File: config.mk
export PLATFORM = asap7
export DESIGN_NAME = load_store_unit
export DESIGN_NICKNAME = d
export VERILOG_FILES = /design/src/rtl/lsu_pkg.sv /design/src/rtl/lsu_align.sv /design/src/rtl/load_store_unit.sv
export SDC_FILE = /design/constraint.sdc
export NUM_CORES = 1
export LEC_CHECK = 0
export BUFFER_PORTS_ARGS = -buffer_cell BUFx4_ASAP7_75t_R
export CAP_MARGIN = 20
export CORE_MARGIN = 3
export CORE_UTILIZATION = 35
export CORNER = WC
export CTS_BUF_LIST = BUFx8_ASAP7_75t_R
export DETAILED_ROUTE_END_ITERATION = 10
export PLACE_DENSITY = 0.7
export SLEW_MARGIN = 20
export SYNTH_ARGS = -nofsm -noshare
export SYNTH_HDL_FRONTEND = slang
export SYNTH_SLANG_ARGS = --single-unit
File: constraint.sdc
# times in ps, capacitances in fF
create_clock -name clk -period 970 [get_ports clk]
set_clock_uncertainty 15 [all_clocks]
set_input_delay 97 -clock clk [delete_from_list [all_inputs] [get_ports clk]]
set_output_delay 97 -clock clk [all_outputs]
set_load 0.5 [all_outputs]
File: src/rtl/lsu_pkg.sv
// Shared types for the load/store unit: MIPS memory op codes, FSM state
// encoding and small op-classification helpers.
package lsu_pkg;

    // Memory op codes as presented by the MEM stage.
    typedef enum logic [2:0] {
        OP_LB  = 3'd0,
        OP_LH  = 3'd1,
        OP_LW  = 3'd2,
        OP_LBU = 3'd3,
        OP_LHU = 3'd4,
        OP_SB  = 3'd5,
        OP_SH  = 3'd6,
        OP_SW  = 3'd7
    } lsu_op_e;

    // Request sequencing states.
    typedef enum logic [2:0] {
        IDLE = 3'd0,   // waiting for a request
        RD   = 3'd1,   // read strobe to memory
        CAP  = 3'd2,   // memory read data valid
        WR   = 3'd3,   // write strobe to memory
        ERR  = 3'd4    // rejected request, error response
    } lsu_state_e;

    // Loads return data in CAP.
    function automatic logic is_load(input lsu_op_e op);
        return op inside {OP_LB, OP_LH, OP_LW, OP_LBU, OP_LHU};
    endfunction

    // Any store ends with a write strobe.
    function automatic logic is_store(input lsu_op_e op);
        return op inside {OP_SB, OP_SH, OP_SW};
    endfunction

    // Sub-word stores need a read-modify-write because memory has no byte enables.
    function automatic logic is_rmw_store(input lsu_op_e op);
        return op inside {OP_SB, OP_SH};
    endfunction

    // Every 3-bit code is assigned, so this only guards against X/future
    // encodings; it keeps the error path explicit in the top level.
    function automatic logic is_defined_op(input logic [2:0] op);
        return op inside {OP_LB, OP_LH, OP_LW, OP_LBU, OP_LHU, OP_SB, OP_SH, OP_SW};
    endfunction

endpackage

File: src/rtl/lsu_align.sv
// Byte-lane logic for the load/store unit: load extraction with sign/zero
// extension, sub-word merge for read-modify-write stores, and the alignment
// check. Purely combinational; lanes are little-endian.
module lsu_align
    import lsu_pkg::*;
(
    input  lsu_op_e     op,
    input  logic [1:0]  addr_lo,
    input  logic [31:0] word,
    input  logic [31:0] wdata,
    output logic [31:0] load_data,
    output logic [31:0] store_word,
    output logic        misalign
);

    logic [4:0]  byte_shift;
    logic [7:0]  byte_v;
    logic [15:0] half_v;

    assign byte_shift = {addr_lo, 3'b000};

    // Select the addressed lane and extend it to a full word.
    always_comb begin
        // NOTE: every output of a combinational block gets a default first so
        // no path through the case leaves it unassigned and infers a latch.
        load_data = '0;
        byte_v    = word[byte_shift +: 8];
        half_v    = addr_lo[1] ? word[31:16] : word[15:0];
        case (op)
            OP_LB:   load_data = {{24{byte_v[7]}}, byte_v};
            OP_LBU:  load_data = {24'h000000, byte_v};
            OP_LH:   load_data = {{16{half_v[15]}}, half_v};
            OP_LHU:  load_data = {16'h0000, half_v};
            OP_LW:   load_data = word;
            default: load_data = '0;
        endcase
    end

    // Replace the target lane(s) of the read word with the store data.
    always_comb begin
        store_word = word;
        case (op)
            OP_SB: store_word[byte_shift +: 8] = wdata[7:0];
            OP_SH: begin
                if (addr_lo[1]) store_word[31:16] = wdata[15:0];
                else            store_word[15:0]  = wdata[15:0];
            end
            OP_SW:   store_word = wdata;
            default: store_word = word;
        endcase
    end

    // Halfword ops need an even address, word ops a 4-byte-aligned address.
    always_comb begin
        misalign = 1'b0;
        case (op)
            OP_LH, OP_LHU, OP_SH: misalign = addr_lo[0];
            OP_LW, OP_SW:         misalign = |addr_lo;
            default:              misalign = 1'b0;
        endcase
    end

endmodule

File: src/rtl/load_store_unit.sv
// Load/store unit between the MEM stage and a word-addressed data memory.
// Turns byte-addressed lb/lbu/lh/lhu/lw/sb/sh/sw requests into word
// accesses; sub-word stores are done as read-modify-write. One request is
// in flight at a time; requests are only accepted in IDLE.
module load_store_unit
    import lsu_pkg::*;
#(
    parameter int WIDTH = 32,     // only 32 is supported
    parameter int DEPTH = 1024    // memory size in words
) (
    input  logic             clk,
    input  logic             rst_n,
    input  logic             req_valid,
    output logic             req_ready,
    input  logic [2:0]       req_op,
    input  logic [WIDTH-1:0] req_addr,
    input  logic [WIDTH-1:0] req_wdata,
    output logic             rsp_valid,
    output logic             rsp_err,
    output logic [WIDTH-1:0] rsp_rdata,
    output logic             mem_read,
    output logic             mem_write,
    output logic [WIDTH-1:0] mem_address,
    output logic [WIDTH-1:0] mem_wdata,
    input  logic [WIDTH-1:0] mem_rdata
);

    localparam logic [WIDTH-1:0] DEPTH_W = WIDTH'(DEPTH);

    lsu_state_e       state, state_nxt;
    lsu_op_e          op_q;
    logic [WIDTH-1:0] addr_q;
    logic [WIDTH-1:0] data_q;      // store data, then the merged word for sb/sh

    lsu_op_e          align_op;
    logic [1:0]       align_lane;
    logic [WIDTH-1:0] load_data;
    logic [WIDTH-1:0] merged_word;
    logic             misalign;

    logic             accept;
    logic [WIDTH-1:0] req_word_idx;
    logic             req_err;

    assign accept       = req_valid && (state == IDLE);
    assign req_word_idx = {2'b00, req_addr[WIDTH-1:2]};

    // In IDLE the lane logic checks the incoming request; afterwards it
    // works on the captured request and the returned memory word.
    assign align_op   = (state == IDLE) ? lsu_op_e'(req_op) : op_q;
    assign align_lane = (state == IDLE) ? req_addr[1:0] : addr_q[1:0];

    lsu_align u_align (
        .op         (align_op),
        .addr_lo    (align_lane),
        .word       (mem_rdata),
        .wdata      (data_q),
        .load_data  (load_data),
        .store_word (merged_word),
        .misalign   (misalign)
    );

    // Reject misaligned, out-of-range or unknown requests before any access.
    assign req_err = misalign || (req_word_idx >= DEPTH_W) || !is_defined_op(req_op);

    // State register.
    // NOTE: sequential state uses non-blocking assignments so every register
    // samples pre-edge values regardless of statement order.
    always_ff @(posedge clk or negedge rst_n) begin
        if (!rst_n) state <= IDLE;
        else        state <= state_nxt;
    end

    // Capture the request on accept; replace store data with the merged word in CAP.
    always_ff @(posedge clk or negedge rst_n) begin
        if (!rst_n) begin
            op_q   <= OP_LB;
            addr_q <= '0;
            data_q <= '0;
        end else if (accept) begin
            op_q   <= lsu_op_e'(req_op);
            addr_q <= req_addr;
            data_q <= req_wdata;
        end else if (state == CAP && is_rmw_store(op_q)) begin
            data_q <= merged_word;
        end
    end

    // Next-state and output decode; outputs depend on registered state only
    // (plus mem_rdata for the load response in CAP).
    always_comb begin
        state_nxt   = state;
        req_ready   = 1'b0;
        rsp_valid   = 1'b0;
        rsp_err     = 1'b0;
        rsp_rdata   = '0;
        mem_read    = 1'b0;
        mem_write   = 1'b0;
        mem_address = '0;
        mem_wdata   = '0;

        case (state)
            IDLE: begin
                req_ready = 1'b1;
                if (req_valid) begin
                    if (req_err)                        state_nxt = ERR;
                    else if (lsu_op_e'(req_op) == OP_SW) state_nxt = WR;
                    else                                state_nxt = RD;
                end
            end
            RD: begin
                mem_read    = 1'b1;
                mem_address = {2'b00, addr_q[WIDTH-1:2]};
                state_nxt   = CAP;
            end
            CAP: begin
                if (is_load(op_q)) begin
                    rsp_valid = 1'b1;
                    rsp_rdata = load_data;
                    state_nxt = IDLE;
                end else begin
                    state_nxt = WR;
                end
            end
            WR: begin
                mem_write   = 1'b1;
                mem_address = {2'b00, addr_q[WIDTH-1:2]};
                mem_wdata   = data_q;
                rsp_valid   = 1'b1;
                state_nxt   = IDLE;
            end
            ERR: begin
                rsp_valid = 1'b1;
                rsp_err   = 1'b1;
                state_nxt = IDLE;
            end
            default: state_nxt = IDLE;
        endcase
    end

endmodule

==> results of run 1 <==
## routing by layer
metal,global-route usage [%],vias up,routed length (µm)
M1,-,2760,-
M2,14.3,3993,960
M3,13.4,532,1250
M4,3.87,147,387
M5,3.89,2,257
M6,0,0,0
M7,0,-,0
## cell usage after synthesis (2+ instances only)
cell type	n	area (µm²)
XOR2x2	3	0.481
NOR2x1	90	7.87
OA21x2	46	4.69
AND5x1	5	0.583
BUFx2	43	3.13
OR3x1	12	1.05
DFFASRHQNx1	70	26.5
AND3x1	30	2.62
OAI22x1	11	1.60
AOI22x1	3	0.437
AND4x1	8	0.816
AND2x2	56	4.90
OAI21x1	19	2.22
INVx1	50	2.19
BUFx6f	5	0.729
OA211x2	16	1.87
AO22x1	3	0.394
AOI21x1	17	1.98
BUFx3	6	0.525
AO32x1	21	2.45
AO221x1	12	1.75
OA22x2	5	0.729
OR4x1	8	0.816
NAND2x1	19	1.66
OR5x1	3	0.350
OR2x2	11	0.962
AO21x1	86	7.52
AO211x2	3	0.700
NAND2x2	2	0.292
## state kept, by name (all words and copies together) (netlist names)
register and cells:
addr_q 32, data_q 32, op_q 3, state 3
## stage by stage
stage / hold WS [ps] / setup slack [ps] / area (µm²)
after floorplan: 53.8 / 382 / 86.1
final: 31.4 / 57.7 / 108
after global routing: 31.1 / 37.0 / 108
after detailed placement: 71.5 / 154 / 106
after CTS: 37.0 / 66.9 / 108
after global placement: 70.8 / 163 / 106
## cell usage in the layout, fill, tap and decap left out, drive strengths merged
cell | Yosys | layout
CKINVDC | 0 | 1
AO22 | 3 | 3
OR5 | 3 | 3
AOI22 | 3 | 3
INV | 51 | 57
AO211 | 3 | 3
OR3 | 12 | 12
NAND3 | 1 | 1
OR2 | 11 | 11
BUF | 55 | 218
XOR2 | 3 | 3
AO221 | 12 | 12
NOR2 | 90 | 90
OR4 | 9 | 9
OAI21 | 19 | 19
DFFASRHQN | 70 | 70
OA211 | 16 | 16
NAND2 | 21 | 21
AND5 | 5 | 5
TIELO | 1 | 2
AO21 | 86 | 86
OA22 | 5 | 5
AND4 | 9 | 9
OA21 | 46 | 46
XNOR2 | 1 | 1
AND2 | 57 | 57
TIEHI | 1 | 70
AND3 | 30 | 30
AO32 | 21 | 21
OAI22 | 11 | 11
AOI21 | 17 | 17
## worst register-to-register path: cells and delay by family (launching register included)
| family | cells | stage delay [ps] |
|---|---|---|
| flops | 1 | 145 |
| buf+inv | 2 | 200 |
| simple gates | 2 | 205 |
| compound gates | 3 | 185 |
## cell families (layout without fill, tap and decap cells)
family / count (synthesis) / after routing / synth area share (%)
xor+xnor: 4 / 4 / 0.773
other cells: 2 / 72 / 0.105
buf+inv: 106 / 276 / 8.17
compound gates: 242 / 242 / 31.7
flops: 70 / 70 / 32.0
simple gates: 248 / 248 / 27.2
## final timing paths
| kind | from | endpoint | depth (start not counted) |
|---|---|---|---|
| hold reg to reg | data_q[18] | data_q[18] | 1 |
| min in group clk | req_addr[4] | addr_q[4] | 2 |
| setup reg to reg | state[0] | data_q[17] | 7 |
| max in group asynchronous | rst_n | addr_q[23] | 2 |
| setup / recovery | state[2] | rsp_rdata[16] | 8 |
| hold / removal | rst_n | data_q[18] | 1 |
## cell type report
class                           count  area share [%]
Multi-Input combinational cell    494            45.8
Sequential cell                    70            24.5
Timing Repair Buffer              209            19.5
Tap cell                          112            3.02
Tie cell                           72            2.91
Inverter                           51            2.10
Clock buffer                        9            1.45
Clock inverter                      7           0.727
## power by group through the flow
stage	sequential, µW	combinational [µW]	clock [µW]
floorplan	77.1	53.3	0
detailed placement	79.5	68.6	0
finish	78.4	69.1	54.7
global route	79.0	72.2	57.5
global placement	79.4	68.1	0
CTS	78.4	68.7	55.1
==> key figures, run 1 <==
Route
  – Routed WL: 2860 µm
  – DR WL/cell: 2.79 µm
  – Routed Antenna Nets: 0
  – First-pass DRT Iterations: 4
  – Number of DRC markers in iteration 0: 214
  – DR vias: 7434
  – Residual DRC: 0
  – Drt via density: 7.26

STA
  – Fmax: 1100 MHz
  – # setup viols final: 0
  – RSZ-0062 raised after global routing: no
  – Final period utilization: 94.0%
  – TNS Setup: 0 ps
  – Final slew viol count: 0
  – Slew @ Worst Pin: 235 ps
  – Rel. slew slack: 26.5%
  – Final min period: 912 ps
  – Endpoints failing hold: 0

Final layout
  – Area of the multi-input gates: 49.6 µm²
  – Fin nets: 1009
  – Ant. Diodes: 0
  – Util after Layout: 46.7%
  – Register area: 26.5 µm²
  – Fin cells: 1024
  – Fillers: 1246
  – Proportion of layout cells with a drive suffix above 1: 41.0%
  – Area Growth Syn to Fin: 30.5%

Clocking
  – CTS Hold Bufs: 0
  – Clock transition at the registers of the reported paths: 24 ps
  – CTS Sinks: 70
  – Worst-Skew Late Latency: 77 ps
  – CTS HTree Levels: 3
  – Clock buffer count from CTS: 9
  – CTS max path bufs: 2
  – Postcts setup bufs: 0
  – PostCTS Resize Cnt: 0
  – CTS tree: done
  – Clock root cell: BUFx8

Synth
  – Avg Synthesized Cell Area: 0.123 µm²
  – Count of different cell masters after synthesis: 38
  – Main synth FF type: DFFASRHQNx1
  – Synth Instances: 672
  – Synthesis Warnings: 1
  – Synthesized area: 83.0 µm²
  – Seq/Total Area, Yosys: 32.0%
  – Seq cells post-synth: 70
  – Async SR Flop Fraction: 100%

Pwr
  – Psw: 71.8 µW
  – P_int: 129 µW
  – Clock power share: 27.1%
  – Design Power: 202 µW
  – Worst vdd ir: 675 µV
  – Sequential power share: 38.8%
  – Logic pwr share: 34.2%
  – Sw Ratio: 35.5%
  – Pleak: 1.41 µW
  – P per Cell Area: 1870 mW/mm²

Global route
  – GR Util All Layers: 7.20%
  – Vias in the first global route: 6718
  – Largest net degree at the start of global routing: 43
  – First-pass GRT wire length: 4080 µm
  – Gr ovfl total: 0

Worst hold path
  – HP Class: in -> async

Die
  – I/O pins: 203
  – Core area: 232 µm²
  – Die area: 458 µm²
  – Initial Utilization: 35.8%
  – DIE HEIGHT: 21.4 µm
  – FP Rows: 56
  – Die span in x: 21.4 µm

Setup path
  – WP data arrival: 800 ps
  – CP Capture Type: output pin
  – Critical path's top delay family: simple AND/OR/NAND/NOR gates
  – CP bufs+invs: 2
  – Slowest-stage cell, CP: DFFASRHQNx1
  – CP cell instances: NAND3x2 -> INVx4 -> AND2x2 -> AO21x1 -> OR4x1 -> OA211x2 -> OA21x2 -> BUFx4
  – Setup Crit Path Kind: reg -> out
  – Worst Path Required: 858 ps
  – CP Max Fanout: 37
  – Critical Path Source Type: flip-flop
  – CP max stage delay: 146 ps
  – Setup slack, reg-to-reg: 184 ps

Placed design
  – GP Congestion: 0.585
  – Count of input and output buffers: 200
  – HPWL after detailed placement: 2380 µm
  – Placed cell count: 1008

Outcome
  – Status: finished clean

Flow run
  – Max cap viols: 0
Power figures use the tool's default switching activity.
==> run 2: changes to the inputs <==
--- a/config.mk
+++ b/config.mk
@@ -5,6 +5,7 @@
 export SDC_FILE = /design/constraint.sdc
 export NUM_CORES = 1
 export LEC_CHECK = 0
+export ABC_AREA = 1
 export BUFFER_PORTS_ARGS = -buffer_cell BUFx4_ASAP7_75t_R
 export CAP_MARGIN = 20
 export CORE_MARGIN = 3
@@ -12,7 +13,7 @@
 export CORNER = WC
 export CTS_BUF_LIST = BUFx8_ASAP7_75t_R
 export DETAILED_ROUTE_END_ITERATION = 10
-export PLACE_DENSITY = 0.7
+export PLACE_DENSITY = 0.69
 export SLEW_MARGIN = 20
 export SYNTH_ARGS = -nofsm -noshare
 export SYNTH_HDL_FRONTEND = slang
==> run 2 against run 1 <==
Effect of this change:
- combinational power up 51%
- largest cell class unchanged
- critical endpoint is now rsp_rdata[30]
- routed wire length up 18%
- clock-buffer cell count unchanged
- critical path depth up 4
- flip-flop and latch count unchanged
- clock power up 1%
- sequential share of layout area down 3.6 points
==> key figures, run 2 <==
Die
  – FP Rows: 61
  – Initial Utilization: 36.0%
  – Die span in x: 22.9 µm
  – DIE HEIGHT: 22.9 µm
  – Core area: 277 µm²
  – I/O pins: 203
  – Die area: 525 µm²

STA
  – Endpoints failing hold: 0
  – # setup viols final: 0
  – Final slew viol count: 0
  – TNS Setup: 0 ps
  – Final min period: 908 ps
  – Rel. slew slack: 21.3%
  – RSZ-0062 raised after global routing: no
  – Slew @ Worst Pin: 252 ps
  – Hold_ws: 28.2 ps
  – Final period utilization: 93.6%
  – Fmax: 1100 MHz

Final layout
  – Ant. Diodes: 0
  – Biggest regs: addr_q (32), data_q (32)
  – Proportion of layout cells with a drive suffix above 1: 24.7%
  – Area Growth Syn to Fin: 26.6%
  – Most frequent cells in the layout: 200 x BUFx4, 108 x INVx1, 103 x AND3x1
  – Final Cell Area: 127 µm²
  – Most common cell after layout, fill and taps aside: BUFx4
  – Fin nets: 1213

Placed design
  – Count of input and output buffers: 200
  – Cell Area, Placed: 124 µm²
  – GP Congestion: 0.574
  – HPWL after detailed placement: 2700 µm

Pwr
  – P per Cell Area: 1820 mW/mm²
  – Pleak: 1.49 µW
  – Worst vdd ir: 681 µV

Synth
  – Seq cells post-synth: 70
  – Synth top area cells: DFFASRHQNx1 27%, AOI21x1 11%, OAI21x1 11%
  – Main synth FF type: DFFASRHQNx1
  – Synthesis Warnings: 1
  – Yosys top cell by area: DFFASRHQNx1
  – Top cells by count, synth: 111 x INVx1, 103 x AND3x1, 99 x NAND2x1
  – Seq/Total Area, Yosys: 26.5%
  – Count of different cell masters after synthesis: 27
  – Yosys top cell area share: 26.5%
  – Synth Instances: 870
  – Most frequent cell after synthesis: INVx1
  – Async SR Flop Fraction: 100%
  – Avg Synthesized Cell Area: 0.115 µm²
  – Synthesized area: 100 µm²

Route
  – DR WL/cell: 2.72 µm
  – Routed Antenna Nets: 0
  – Routed WL: 3370 µm
  – First-pass DRT Iterations: 6
  – Drt via density: 7.22
  – Number of DRC markers in iteration 0: 241
  – Residual DRC: 0
  – DR vias: 8936

Global route
  – First-pass GRT wire length: 4890 µm
  – GR Util All Layers: 7.47%
  – Largest net degree at the start of global routing: 49
  – Gr ovfl total: 0
  – Vias in the first global route: 7878

Setup path
  – Critical Path Source Type: flip-flop
  – R2r startpoint: state[0]
  – CP Max Fanout: 16
  – CP max stage delay: 135 ps
  – WP data arrival: 796 ps
  – Setup Crit Path Kind: reg -> out
  – CP cell instances: NAND2x2 -> NOR2x2 -> NAND2x2 -> NAND2x1 -> BUFx2 -> AO21x1 -> OAI21x1 -> NAND2x1 -> AOI21x1 -> BUFx4f -> AOI21x1 -> BUFx4
  – R2r endpoint: data_q[2]
  – Slowest-stage cell, CP: DFFASRHQNx1
  – Worst Path Required: 858 ps
  – Critical path's top delay family: simple AND/OR/NAND/NOR gates
  – CP Capture Type: output pin
  – CP bufs+invs: 3
  – Setup slack, reg-to-reg: 204 ps
  – Reg2reg path depth: 11

Clocking
  – CTS Hold Bufs: 0
  – Clock buffer count from CTS: 9
  – Clock root cell: BUFx8
  – CTS tree: done
  – Clock transition at the registers of the reported paths: 27 ps
  – Worst-Skew Late Latency: 78 ps
  – CTS max path bufs: 2
  – Postcts setup bufs: 0
  – PostCTS Resize Cnt: 0
  – CTS HTree Levels: 3
  – CTS Sinks: 70

Outcome
  – Status: finished clean

Worst hold path
  – HP Class: in -> async

Flow run
  – Max cap viols: 0
==> run 2: worst max-delay path by stage <==
stage / to / cells after the start / slack (ps) / startpoint
CTS: rsp_rdata[30] / 12 / 62 / state[0]
finish: rsp_rdata[30] / 12 / 62 / state[0]
detailed placement: rsp_rdata[28] / 12 / 154 / state[0]
global route: rsp_rdata[30] / 12 / 34 / state[0]
global placement: rsp_rdata[21] / 11 / 120 / state[0]
floorplan: rsp_rdata[21] / 11 / 309 / state[0]
==> run 2: logic make-up after synthesis <==
logic type | after synthesis | share of synthesized area, %
simple gates | 313 | 30.0
compound gates | 307 | 33.5
buf+inv | 178 | 9.84
flops | 70 | 26.5
other cells | 2 | 0.0875
==> run 2: area by class of cell <==
type / count / area, µm²
fillers: 1530 / 151
well taps: 122 / 3.56
flip-flops and latches: 70 / 26.5
multi-input cells: 620 / 63.5
clock inverters: 7 / 0.802
repair buffers: 222 / 22.2
clock buffers: 9 / 1.57
tie cells: 72 / 3.15
inverters: 116 / 5.28
==> run 2: per-layer routing <==
metal / share of wire (%) / routed length [µm] / track usage, % / up-vias
M3: 43 / 1440 / 13.2 / 669
M2: 35 / 1190 / 16.4 / 4772
M7: 0 / 0 / 0 / -
M5: 9.6 / 323 / 4.40 / 0
M1: - / - / - / 3319
M6: 0 / 0 / 0 / 0
M4: 12 / 412 / 2.92 / 176
==> run 2: metrics by stage <==
stage	utilization (%)	total power (µW)	setup WS (ps)	instances
6_report	45.6	231	61.6	1238
5_1_grt	45.6	239	34.1	1238
4_1_cts	45.6	231	62.5	1238
3_5_place_dp	44.8	176	154	1222
3_3_place_gp	44.7	174	120	1220
2_1_floorplan	-	153	309	940
==> run 2: power breakdown <==
part	internal (µW)	switching (µW)	total (µW)
sequential	67.6	3.41	71.2
combinational	37.9	64.7	104
clock	27.5	28.0	55.5
total	133	96.1	231
